<file path="src/rtl/byte_fifo_sync.sv">
// -----------------------------------------------------------------------------
// byte_fifo_sync
//
// Single-clock byte FIFO that queues command and response bytes between a bus
// frontend and a byte-serial link. Storage is a circular buffer addressed by
// free-running read/write pointers that wrap from DEPTH-1 back to 0.
//
// Read data is registered: a read accepted at one edge presents its byte on
// dout together with a one-cycle valid strobe after that edge. The consumer
// therefore does not need its own "delayed empty" flop.
//
// Ports
//   clk        in   1       clock, all state updates on the rising edge
//   rst        in   1       asynchronous active-high reset
//   wr_en      in   1       write request
//   din        in   WIDTH   write data, sampled with wr_en
//   full       out  1       FIFO holds DEPTH entries
//   rd_en      in   1       read request
//   dout       out  WIDTH   registered read data (holds when no read)
//   valid      out  1       dout carries a newly popped entry this cycle
//   empty      out  1       FIFO holds zero entries
//   count      out  AW+1    current occupancy, 0..DEPTH
//   overflow   out  1       one-cycle pulse, write rejected because full
//   underflow  out  1       one-cycle pulse, read rejected because empty
// -----------------------------------------------------------------------------
module byte_fifo_sync #(
    parameter int WIDTH = 8,
    parameter int DEPTH = 16,
    parameter int AW    = $clog2(DEPTH)
) (
    input  logic             clk,
    input  logic             rst,
    input  logic             wr_en,
    input  logic [WIDTH-1:0] din,
    output logic             full,
    input  logic             rd_en,
    output logic [WIDTH-1:0] dout,
    output logic             valid,
    output logic             empty,
    output logic [AW:0]      count,
    output logic             overflow,
    output logic             underflow
);

    // Occupancy value that means "completely full", sized to the count.
    localparam logic [AW:0] LP_FULL_COUNT = (AW+1)'(DEPTH);
    localparam logic [AW:0] LP_ZERO_COUNT = {(AW+1){1'b0}};
    localparam logic [AW:0] LP_ONE_COUNT  = (AW+1)'(1);
    localparam logic [AW-1:0] LP_PTR_ONE  = AW'(1);

    // Storage; contents are don't-care after reset, so no reset is applied.
    logic [WIDTH-1:0] r_mem [DEPTH];

    logic [AW-1:0]    r_wr_ptr;
    logic [AW-1:0]    r_rd_ptr;
    logic [AW:0]      r_count;
    logic             r_empty;
    logic             r_full;
    logic [WIDTH-1:0] r_dout;
    logic             r_valid;
    logic             r_overflow;
    logic             r_underflow;

    logic             w_wr_acc;
    logic             w_rd_acc;
    logic [AW:0]      w_count_nxt;
    logic [AW-1:0]    w_wr_ptr_nxt;
    logic [AW-1:0]    w_rd_ptr_nxt;

    // Accept decisions are made from the pre-edge flags only, so a full FIFO
    // never reuses space freed by a same-cycle read, and an empty FIFO never
    // bypasses a same-cycle write to dout.
    assign w_wr_acc = wr_en & ~r_full;
    assign w_rd_acc = rd_en & ~r_empty;

    // Next occupancy and pointer values from the accepted operations.
    always_comb begin
        w_count_nxt  = r_count;
        w_wr_ptr_nxt = r_wr_ptr;
        w_rd_ptr_nxt = r_rd_ptr;

        case ({w_wr_acc, w_rd_acc})
            2'b10:   w_count_nxt = r_count + LP_ONE_COUNT;
            2'b01:   w_count_nxt = r_count - LP_ONE_COUNT;
            default: w_count_nxt = r_count;
        endcase

        if (w_wr_acc) begin
            w_wr_ptr_nxt = r_wr_ptr + LP_PTR_ONE;
        end else begin
            w_wr_ptr_nxt = r_wr_ptr;
        end

        if (w_rd_acc) begin
            w_rd_ptr_nxt = r_rd_ptr + LP_PTR_ONE;
        end else begin
            w_rd_ptr_nxt = r_rd_ptr;
        end
    end

    // Memory write port; only accepted writes touch storage.
    always_ff @(posedge clk) begin
        if (w_wr_acc) begin
            r_mem[r_wr_ptr] <= din;
        end
    end

    // Pointers, occupancy and flags. The flags are registered from the next
    // count so they always equal a decode of the registered count.
    always_ff @(posedge clk or posedge rst) begin
        if (rst) begin
            r_wr_ptr <= {AW{1'b0}};
            r_rd_ptr <= {AW{1'b0}};
            r_count  <= LP_ZERO_COUNT;
            r_empty  <= 1'b1;
            r_full   <= 1'b0;
        end else begin
            r_wr_ptr <= w_wr_ptr_nxt;
            r_rd_ptr <= w_rd_ptr_nxt;
            r_count  <= w_count_nxt;
            r_empty  <= (w_count_nxt == LP_ZERO_COUNT);
            r_full   <= (w_count_nxt == LP_FULL_COUNT);
        end
    end

    // Registered read data path; dout holds its value when nothing is popped.
    always_ff @(posedge clk or posedge rst) begin
        if (rst) begin
            r_dout  <= {WIDTH{1'b0}};
            r_valid <= 1'b0;
        end else if (w_rd_acc) begin
            r_dout  <= r_mem[r_rd_ptr];
            r_valid <= 1'b1;
        end else begin
            r_dout  <= r_dout;
            r_valid <= 1'b0;
        end
    end

    // Error pulses for rejected requests; they never affect stored data.
    always_ff @(posedge clk or posedge rst) begin
        if (rst) begin
            r_overflow  <= 1'b0;
            r_underflow <= 1'b0;
        end else begin
            r_overflow  <= wr_en & r_full;
            r_underflow <= rd_en & r_empty;
        end
    end

    assign full      = r_full;
    assign empty     = r_empty;
    assign count     = r_count;
    assign dout      = r_dout;
    assign valid     = r_valid;
    assign overflow  = r_overflow;
    assign underflow = r_underflow;

endmodule

</file>
<file path="config.mk">
export PLATFORM = asap7
export DESIGN_NAME = byte_fifo_sync
export DESIGN_NICKNAME = d
export VERILOG_FILES = /design/src/rtl/byte_fifo_sync.sv
export SDC_FILE = /design/constraint.sdc
export NUM_CORES = 1
export LEC_CHECK = 0
export ABC_AREA = 1
export ABC_CLOCK_PERIOD_IN_PS = 276
export CORE_ASPECT_RATIO = 1.75
export CORE_MARGIN = 2.5
export CORE_UTILIZATION = 55
export CORNER = BC
export DETAILED_ROUTE_END_ITERATION = 16
export DONT_BUFFER_PORTS = 1
export HOLD_SLACK_MARGIN = 2.0
export PLACE_DENSITY = 0.73
export SYNTH_ARGS = -nofsm -noshare
export SYNTH_HDL_FRONTEND = slang
export SYNTH_SLANG_ARGS = --single-unit
</file>
<file path="constraint.sdc">
# times in ps, capacitances in fF
create_clock -name clk -period 276 [get_ports clk]
set_input_delay 0 -clock clk [delete_from_list [all_inputs] [get_ports clk]]
set_output_delay 0 -clock clk [all_outputs]
set_load 1 [all_outputs]
</file>
==> results.cfg, run 1 <==
[floorplanning]
die_y_um = 23.56
ios = 30
coreArea_um2 = 190.5
rows = 67
initial_core_util = 0.5681
die_x_um = 15.60
design.die.area_um2 = 367.5

[sta]
setup_viol = 0
fmax_mhz = 4235
whs_ps = 5.331
clock_skew_ps = 4.696
fin_ws_ps = 39.88
period_minus_slack_ps = 236.1
tns_ps = 0
rsz0062_at_grt = false
fin_crit_sh = 0.8555
worst_pin_slew_ps = 121.5
hold_violations = 0
slew_headroom = 0.6203
finalMaxSlewViolations = 0

[setup_path]
cp_max_fo = 7
critPathArrivalTime_ps = 284
cp-end-kind = flip-flop
worst_setup_path_start_kind = flip-flop
cp_data_required_time_ps = 324
critPathKind = reg -> reg

[place]
dpl.hpwl_mm = 1.553
gp_congestion = 0.5835
portBuffers = 0
dpl_worst_slack_ps = 43.74

[yosys]
syn_area_um2 = 108.2
syn_avg_cell_area_um2 = 0.1309
synthCells = 827
yosysTopAreaCell = DFFHQNx1
synthArstFlopShare = 0.1688
ys_seq_area_frac = 0.4360
ys.flop_type = DFFHQNx1
ys_types = 32
synth-seq-cells = 154
yosys_warnings = 1
synth_top_area_share = 0.3449
yosys-top-cells-area = DFFHQNx1 34%, NAND2x1 10%, AO21x1 10%, DFFASRHQNx1 9.1%, OA21x2 8.3%

[pwr]
p_sw_uw = 1757
internal-power_uw = 3043
p_leak_uw = 0.06529
combPwrFrac = 0.459
switching_share = 0.3661
p_clk_frac = 0.158
irDropWorstVdd_mv = 14.73
p_total_uw = 4800
p_seq_frac = 0.383
p_per_area_nw_per_um2 = 39920

[cts]
cts_buffers = 17
cts_setup_buffers = 0
clockBufferDepth = 2
cts_tree = built
htreeDepth = 4
clk_latency_ps = 65
root_buffer = BUFx4
cts_resized = 0
clkTransAtPathRegs_ps = 12
holdBufCountCts = 72
clock_sinks = 154

[min_path]
hp-class = in -> reg

[grt]
use_m4 = 0.01971
grt_pass1_wl_mm = 3.536
busiest_layer = M3
grt.total_usage = 0.07499
grt_max_degree = 42
grt_overflow_total = 0
m3_usage = 0.1694
grt_use_m2 = 0.1521
first_global_vias = 6660

[flow_run]
maxCapViolCount = 0

[routing]
via_per_inst = 6.752
wl_m3_mm = 1.245
vias = 7123
wl_per_cell_um = 2.153
drt_first_pass_iters = 4
m2_length_um = 805
first_iter_violations = 143
drc_errors = 0
ant_nets = 0
wl_m4_um = 176
wl_mm = 2.271

[cells_and_area]
multi_input_area_um2 = 52.62
seq_area_um2 = 47.18
area_delta_synth_final_pct = 11.13
nNetsFinal = 921
fillers = 970
layout-drive-gt1-share = 0.2638
n_antenna_cell = 0

[outcome]
status = finished clean
power groups by stage:
stage | logic [uW] | clock network [uW] | registers (uW)
after floorplan | 1950 | 0 | 1830
after global placement | 2090 | 0 | 1860
after detailed placement | 2110 | 0 | 1870
after CTS | 2200 | 761 | 1840
after global routing | 2300 | 785 | 1860
final | 2200 | 758 | 1840
worst paths after layout:
path / to / slack (ps) / depth (start not counted) / startpoint
hold / removal: r_mem[3][5] / 5 / 5 / din[5]
setup reg to reg: empty / 40 / 9 / full
min in group asynchronous: dout[7] / 12 / 8 / rst
setup / recovery: empty / 40 / 9 / full
hold reg to reg: dout[0] / 42 / 1 / dout[0]
max in group asynchronous: r_wr_ptr[0] / 218 / 9 / rst
layout by cell type (no fill, tap or decap), types with 4 or more instances in the layout:
master / netlist / layout
NAND3x1: 4 / 4
AO21x1: 125 / 125
AND2x2: 8 / 8
INVx1: 96 / 96
AO221x1: 4 / 4
XOR2x2: 11 / 11
OAI21x1: 14 / 14
NAND2x2: 12 / 12
NOR2x1: 69 / 69
NAND2x1: 126 / 126
DFFHQNx1: 128 / 128
BUFx2: 28 / 74
AOI21x1: 42 / 42
INVx3: 0 / 7
DFFASRHQNx1: 26 / 26
AOI221x1: 5 / 5
OA21x2: 88 / 88
BUFx10: 0 / 16
TIEHIx1: 1 / 26
BUFx3: 12 / 12
critical path: stages (launching register included):
cell and delay [ps]:
DFFASRHQNx1 51, NAND2x2 19, NAND2x2 19, INVx1 11, FAx1 27, INVx1 17
OR4x1 30, NAND2x1 14, XOR2x2 24, NOR2x1 8
logic make-up after synthesis:
logic type                 after synthesis  share of synthesized area
AOI/OAI and AO/OA                      284                     0.2661
xor gates and xnor gates                12                    0.01792
adders and majority gates                1                   0.001886
buffers and inverters                  144                    0.07734
DFF                                    154                     0.4360
other                                    1                  0.0004042
and+or+nand+nor                        231                     0.2004
through the flow:
stage | std cells | instance area [um2] | util
after global routing | 1055 | 120.3 | 0.6313
after global placement | 951 | 110.2 | 0.5783
after floorplan | 852 | 109.3 | -
final | 1055 | 120.3 | 0.6313
after detailed placement | 951 | 110.2 | 0.5783
after CTS | 1055 | 120.3 | 0.6313
flip-flops by register name, summed over array words and instances (netlist names):
register	cells
count	5
underflow	1
empty	1
overflow	1
valid	1
r_rd_ptr	4
full	1
r_mem	128
r_wr_ptr	4
dout	8
synthesized netlist by cell type, types with 2 or more instances:
master,count
AND2x4,2
NAND2x2,12
NAND3x1,4
BUFx3,12
OA21x2,88
AND2x2,8
OR3x1,2
AO21x1,125
NOR3x1,2
AOI221x1,5
AO21x2,3
AO221x1,4
DFFHQNx1,128
INVx1,96
AND3x1,2
NOR2x1,69
BUFx6f,7
NAND2x1,126
DFFASRHQNx1,26
BUFx2,28
XOR2x2,11
OAI21x1,14
AOI22x1,3
AOI21x1,42
area by class of cell:
cell class	count	share of cell area
multi-input cells	528	0.4376
flip-flops and latches	154	0.3923
repair buffers	84	0.05238
inverters	97	0.03540
clock buffers	22	0.03358
well taps	134	0.03249
tie cells	26	0.009457
clock inverters	10	0.006790
per-layer routing:
metal / share of wire / vias to the layer above
M2: 0.35 / 3963
M1: - / 2800
M4: 0.077 / 41
M6: 0 / 0
M7: 0 / -
M3: 0.55 / 319
M5: 0.019 / 0
(Power assumes the default switching activity.)
==> inputs of run 2 (changes only) <==
Settings changed: ABC_AREA 1 to 0, ABC_CLOCK_PERIOD_IN_PS 276 to 280, CAP_MARGIN from default to 0.
Clock period 276 ps to 280 ps, I/O delays scaled along.
==> run 2 against run 1 <==
The run now ends with setup timing unresolved. Critical path depth down 3. Sequential power up 4%. Area after synthesis down 1.8%. Final area down 3.1%.
==> results.cfg, run 2 <==
[grt]
use_m4 = 0.02105
grt_overflow_total = 0
grt_max_degree = 133
grt_use_m2 = 0.1368
grt_pass1_wl_mm = 3.267
grt.total_usage = 0.06955
m3_usage = 0.1588
first_global_vias = 6314
busiest_layer = M3

[pwr]
irDropWorstVdd_mv = 29.03
internal-power_uw = 3309
p_leak_uw = 0.06694
switching_share = 0.3263
p_sw_uw = 1603
p_per_area_nw_per_um2 = 42140
p_clk_frac = 0.164
combPwrFrac = 0.447
p_seq_frac = 0.389

[yosys]
synth-seq-cells = 154
ys_types = 34
syn_avg_cell_area_um2 = 0.1319
syn_area_um2 = 106.3
synthCells = 806
yosysTopAreaCell = DFFHQNx1
yosysMostFrequentCell = DFFHQNx1
synth_top_area_share = 0.3512
ys.flop_type = DFFHQNx1
ys_seq_area_frac = 0.4439
synthArstFlopShare = 0.1688
yosys_warnings = 1
yosys-top-cells-area = DFFHQNx1 35%, OA21x2 12%, NAND2x1 9.6%, DFFASRHQNx1 9.3%, AO21x1 7.0%
yosys-top-cells-count = 128 x DFFHQNx1, 124 x OA21x2, 117 x NAND2x1

[sta]
period_minus_slack_ps = 318.1
slew_headroom = 0.04643
fmax_mhz = 3144
fin_ws_ps = -38.07
fin_crit_sh = 1.136
clock_skew_ps = 7.192
finalMaxSlewViolations = 0
setup_viol = 8
whs_ps = 6.453
worst_pin_slew_ps = 305.1
rsz0062_at_grt = false
hold_violations = 0

[setup_path]
worst_setup_path_start_kind = flip-flop
cp_data_required_time_ps = 328
crit_family = compound AO/OA/AOI/OAI gates
cp-end-kind = flip-flop
path_buf_inv = 1
cp_slowest_cell = DFFASRHQNx1
cp_max_fo = 132
critPathArrivalTime_ps = 367
slowest_delay_ps = 48
crit_chain = BUFx24 -> NAND2x1 -> OA21x2 -> OA222x2 -> OA211x2 -> OR3x1
critPathKind = reg -> reg

[floorplanning]
die_x_um = 15.51
design.die.area_um2 = 362.7
rows = 67
initial_core_util = 0.5638
ios = 30
coreArea_um2 = 188.5
die_y_um = 23.39

[cells_and_area]
seq_area_um2 = 47.18
nNetsFinal = 877
n_antenna_cell = 0
fillers = 998
layout_common_cells = 128 x DFFHQNx1, 124 x OA21x2, 116 x NAND2x1
layout-drive-gt1-share = 0.3398
fin_cells = 1011
area_delta_synth_final_pct = 9.685
largest_reg_flops = 128
regMostFlops = r_mem
layout_commonest_cell = DFFHQNx1
design_area_um2 = 116.6
multi_input_area_um2 = 48.89

[routing]
wl_per_cell_um = 2.070
wl_mm = 2.093
vias = 6749
first_iter_violations = 114
ant_nets = 0
drc_errors = 0
via_per_inst = 6.676
drt_first_pass_iters = 4

[place]
dpl_worst_slack_ps = 56.07
gp_congestion = 0.5433
dp_cells = 910
placed_cell_area_um2 = 106.2
dpl.hpwl_mm = 1.423
portBuffers = 0

[min_path]
hp-class = in -> reg

[cts]
clockBufferDepth = 2
cts_buffers = 17
clkTransAtPathRegs_ps = 12
htreeDepth = 4
cts_tree = built
clock_sinks = 154
root_buffer = BUFx4
clk_latency_ps = 66

[outcome]
violations = setup timing
status = complete, but fails checks

[flow_run]
maxCapViolCount = 0
run 2: cell count changes after synthesis, sizes merged, moves of 11 or more:
cell / change
AO21: -43
AOI21: -42
BUF: +13
NAND2: -20
OA21: +36
OA211: +16
OA222: +16
OAI21: -11
XOR2: -12
run 2: kinds of logic (layout without fill, tap and decap cells):
logic type      after synthesis  count (layout)  share of synthesized area
fa+ha+maj                     1               1                   0.001920
simple gates                234             234                     0.1984
other cells                   1              26                  0.0004115
compound gates              250             250                     0.2439
buf+inv                     156             202                    0.09630
flops                       154             154                     0.4439
xor+xnor                     10              10                    0.01523
run 2: power groups by stage:
stage	sequential [uW]	clock, uW	combinational (uW)
global route	1930	839	2260
floorplan	1880	0	2010
CTS	1910	812	2160
finish	1910	807	2200
global placement	1920	0	2040
detailed placement	1930	0	2060
run 2: path summary, 6_finish.rpt:
path | slack, ps | to | cells after the start | start
min | 6 | r_mem[13][0] | 5 | din[0]
max | -38 | dout[2] | 6 | r_rd_ptr[0]
max reg2reg | -38 | dout[2] | 6 | r_rd_ptr[0]
min reg2reg | 45 | r_mem[3][6] | 2 | r_mem[3][6]
min in group asynchronous | 12 | r_rd_ptr[3] | 7 | rst
max in group asynchronous | 224 | empty | 7 | rst
run 2: what timing repair did:
item                                    in CTS  in global routing
hold endpoints to repair                   180                  0
resized for setup                            0                  1
setup buffers                                0                  0
hold buffers                                69                  0
endpoints found under the setup margin       0                  8
run 2: area by class of cell:
type                            count  share of cell area
Timing Repair Buffer               74             0.04990
Sequential cell                   154              0.4047
Clock inverter                      4            0.002501
Multi-Input combinational cell    495              0.4193
Tie cell                           26            0.009755
Tap cell                          134             0.03352
Inverter                           96             0.03714
Clock buffer                       28             0.04315
run 2: worst register-to-register path, stage by stage, from the launching register on:
cell	delay, ps
DFFASRHQNx1	48
BUFx24	28
NAND2x1	140
OA21x2	22
OA222x2	29
OA211x2	22
OR3x1	12
run 2: per-layer routing:
metal / up-vias / routed length, um
M6: 0 / 0
M7: - / 0
M5: 0 / 34
M2: 3720 / 741
M3: 280 / 1167
M1: 2719 / -
M4: 30 / 150
run 2: stage by stage:
stage               total power (uW)    util  setup TNS, ps
floorplan                       3881       -              0
global placement                3965  0.5631              0
detailed placement              3996  0.5631              0
CTS                             4879  0.6181              0
global route                    5032  0.6184              0
finish                          4912  0.6184         -256.9
==> inputs of run 3 (changes only) <==
Settings changed: ABC_CLOCK_PERIOD_IN_PS 280 to 360.
Clock period 280 ps to 360 ps, I/O delays scaled along.
==> run 3 against run 2 <==
Critical endpoint is now full. Cell count stayed put. Maximum frequency is 19% higher. Die area stayed put. The run now ends clean.
==> results.cfg, run 3 (same netlist as run 2, synthesis figures left out) <==
[outcome]
status = finished clean

[cells_and_area]
layout_common_cells = 128 x DFFHQNx1, 124 x OA21x2, 117 x NAND2x1
n_antenna_cell = 0
regMostFlops = r_mem
design_area_um2 = 117.1
area_delta_synth_final_pct = 10.14
layout_commonest_cell = DFFHQNx1
layout-drive-gt1-share = 0.3387
nNetsFinal = 877
largest_reg_flops = 128

[cts]
cts_resized = 0
clkTransAtPathRegs_ps = 14
holdBufCountCts = 70
clock_sinks = 154
root_buffer = BUFx4
cts_setup_buffers = 0
htreeDepth = 4
clk_latency_ps = 64
clockBufferDepth = 2
cts_buffers = 17
cts_tree = built

[grt]
grt_max_degree = 60
first_global_vias = 6392
grt_pass1_wl_mm = 3.445
grt.total_usage = 0.07418
grt_overflow_total = 0

[routing]
first_iter_violations = 168
drc_errors = 0
drt_first_pass_iters = 6
wl_mm = 2.234
via_per_inst = 6.945
ant_nets = 0
vias = 7021
wl_per_cell_um = 2.210

[sta]
fmax_mhz = 3734
clock_skew_ps = 3.939
period_minus_slack_ps = 267.8
finalMaxSlewViolations = 0
setup_viol = 0
tns_ps = 0
fin_crit_sh = 0.7440
rsz0062_at_grt = false
hold_violations = 0
slew_headroom = 0.5542
worst_pin_slew_ps = 142.7

[floorplanning]
die_x_um = 15.51
rows = 67
initial_core_util = 0.5638
die_y_um = 23.39
design.die.area_um2 = 362.7
coreArea_um2 = 188.5
ios = 30

[place]
portBuffers = 0
placed_cell_area_um2 = 105.9
dpl.hpwl_mm = 1.538
gp_congestion = 0.5853

[setup_path]
critPathArrivalTime_ps = 318
crit_family = simple AND/OR/NAND/NOR gates
slowest_delay_ps = 52
cp-startpoint = empty
worst_setup_path_start_kind = flip-flop
crit_chain = NAND2x2 -> BUFx2 -> INVx5 -> AND2x4 -> FAx1 -> INVx1 -> AO32x1 -> XNOR2x1 -> INVx3 -> AND4x2
critPathKind = reg -> reg
path_buf_inv = 4
cp_data_required_time_ps = 410
cp-end-kind = flip-flop
rr_startpoint = empty
cp_max_fo = 12
cp_slowest_cell = DFFASRHQNx1

[pwr]
p_clk_frac = 0.183
p_leak_uw = 0.06743
switching_share = 0.3283
internal-power_uw = 2606
p_seq_frac = 0.386
p_sw_uw = 1274
irDropWorstVdd_mv = 12.50
combPwrFrac = 0.431
p_per_area_nw_per_um2 = 33140

[flow_run]
maxCapViolCount = 0

[min_path]
hp-start = din[2]
hp-class = in -> reg
==> run 3: final timing paths <==
kind | slack, ps | to | cells after the start
max in group asynchronous | 297 | dout[0] | 8
worst min-delay path | 9 | r_mem[3][2] | 5
worst max register to register | 92 | full | 10
min in group asynchronous | 10 | dout[6] | 7
worst min register to register | 45 | r_mem[7][6] | 2
worst max-delay path | 92 | full | 10
==> run 3: power by group through the flow <==
stage	Sequential, uW	Clock, uW	Combinational (uW)
after floorplan	1460	0	1560
after global placement	1510	0	1580
after detailed placement	1520	0	1590
after CTS	1500	712	1670
after global routing	1510	730	1740
final	1500	709	1670
==> run 3: routing by layer <==
metal / global-route usage / part of all wire / wire length, um
M7: 0 / 0 / 0
M6: 0 / 0 / 0
M5: 0.02107 / 0.026 / 57
M4: 0.02084 / 0.089 / 198
M3: 0.1684 / 0.55 / 1237
M2: 0.1449 / 0.33 / 740
==> run 3: final cells by class <==
cell class / instances / area [um2]
fillers: 948 / 71.47
inverters: 96 / 4.330
repair buffers: 74 / 5.570
clock inverters: 6 / 0.4666
flip-flops and latches: 154 / 47.18
clock buffers: 26 / 5.642
tie cells: 26 / 1.137
well taps: 134 / 3.907
multi-input cells: 495 / 48.83
==> run 3: metrics by stage <==
| stage | hold slack, ps | std cells | util | power [uW] | setup WS (ps) |
|---|---|---|---|---|---|
| 2_1_floorplan | 1.479 | 831 | - | 3019 | 141.0 |
| 3_3_place_gp | 2.220 | 909 | 0.5614 | 3090 | 118.5 |
| 3_5_place_dp | 2.367 | 909 | 0.5614 | 3108 | 113.1 |
| 4_1_cts | 5.486 | 1011 | 0.6209 | 3874 | 95.99 |
| 5_1_grt | 9.056 | 1011 | 0.6209 | 3986 | 82.64 |
| 6_report | 8.795 | 1011 | 0.6209 | 3879 | 92.17 |
==> run 3: worst reg2reg max path, delay by kind of cell (launching register included) <==
family                     cells  stage delay (ps)
AOI/OAI and AO/OA              1               27
xor gates and xnor gates       1               21
adders and majority gates      1               24
buffers and inverters          4               59
DFF                            1               52
and+or+nand+nor                3               72
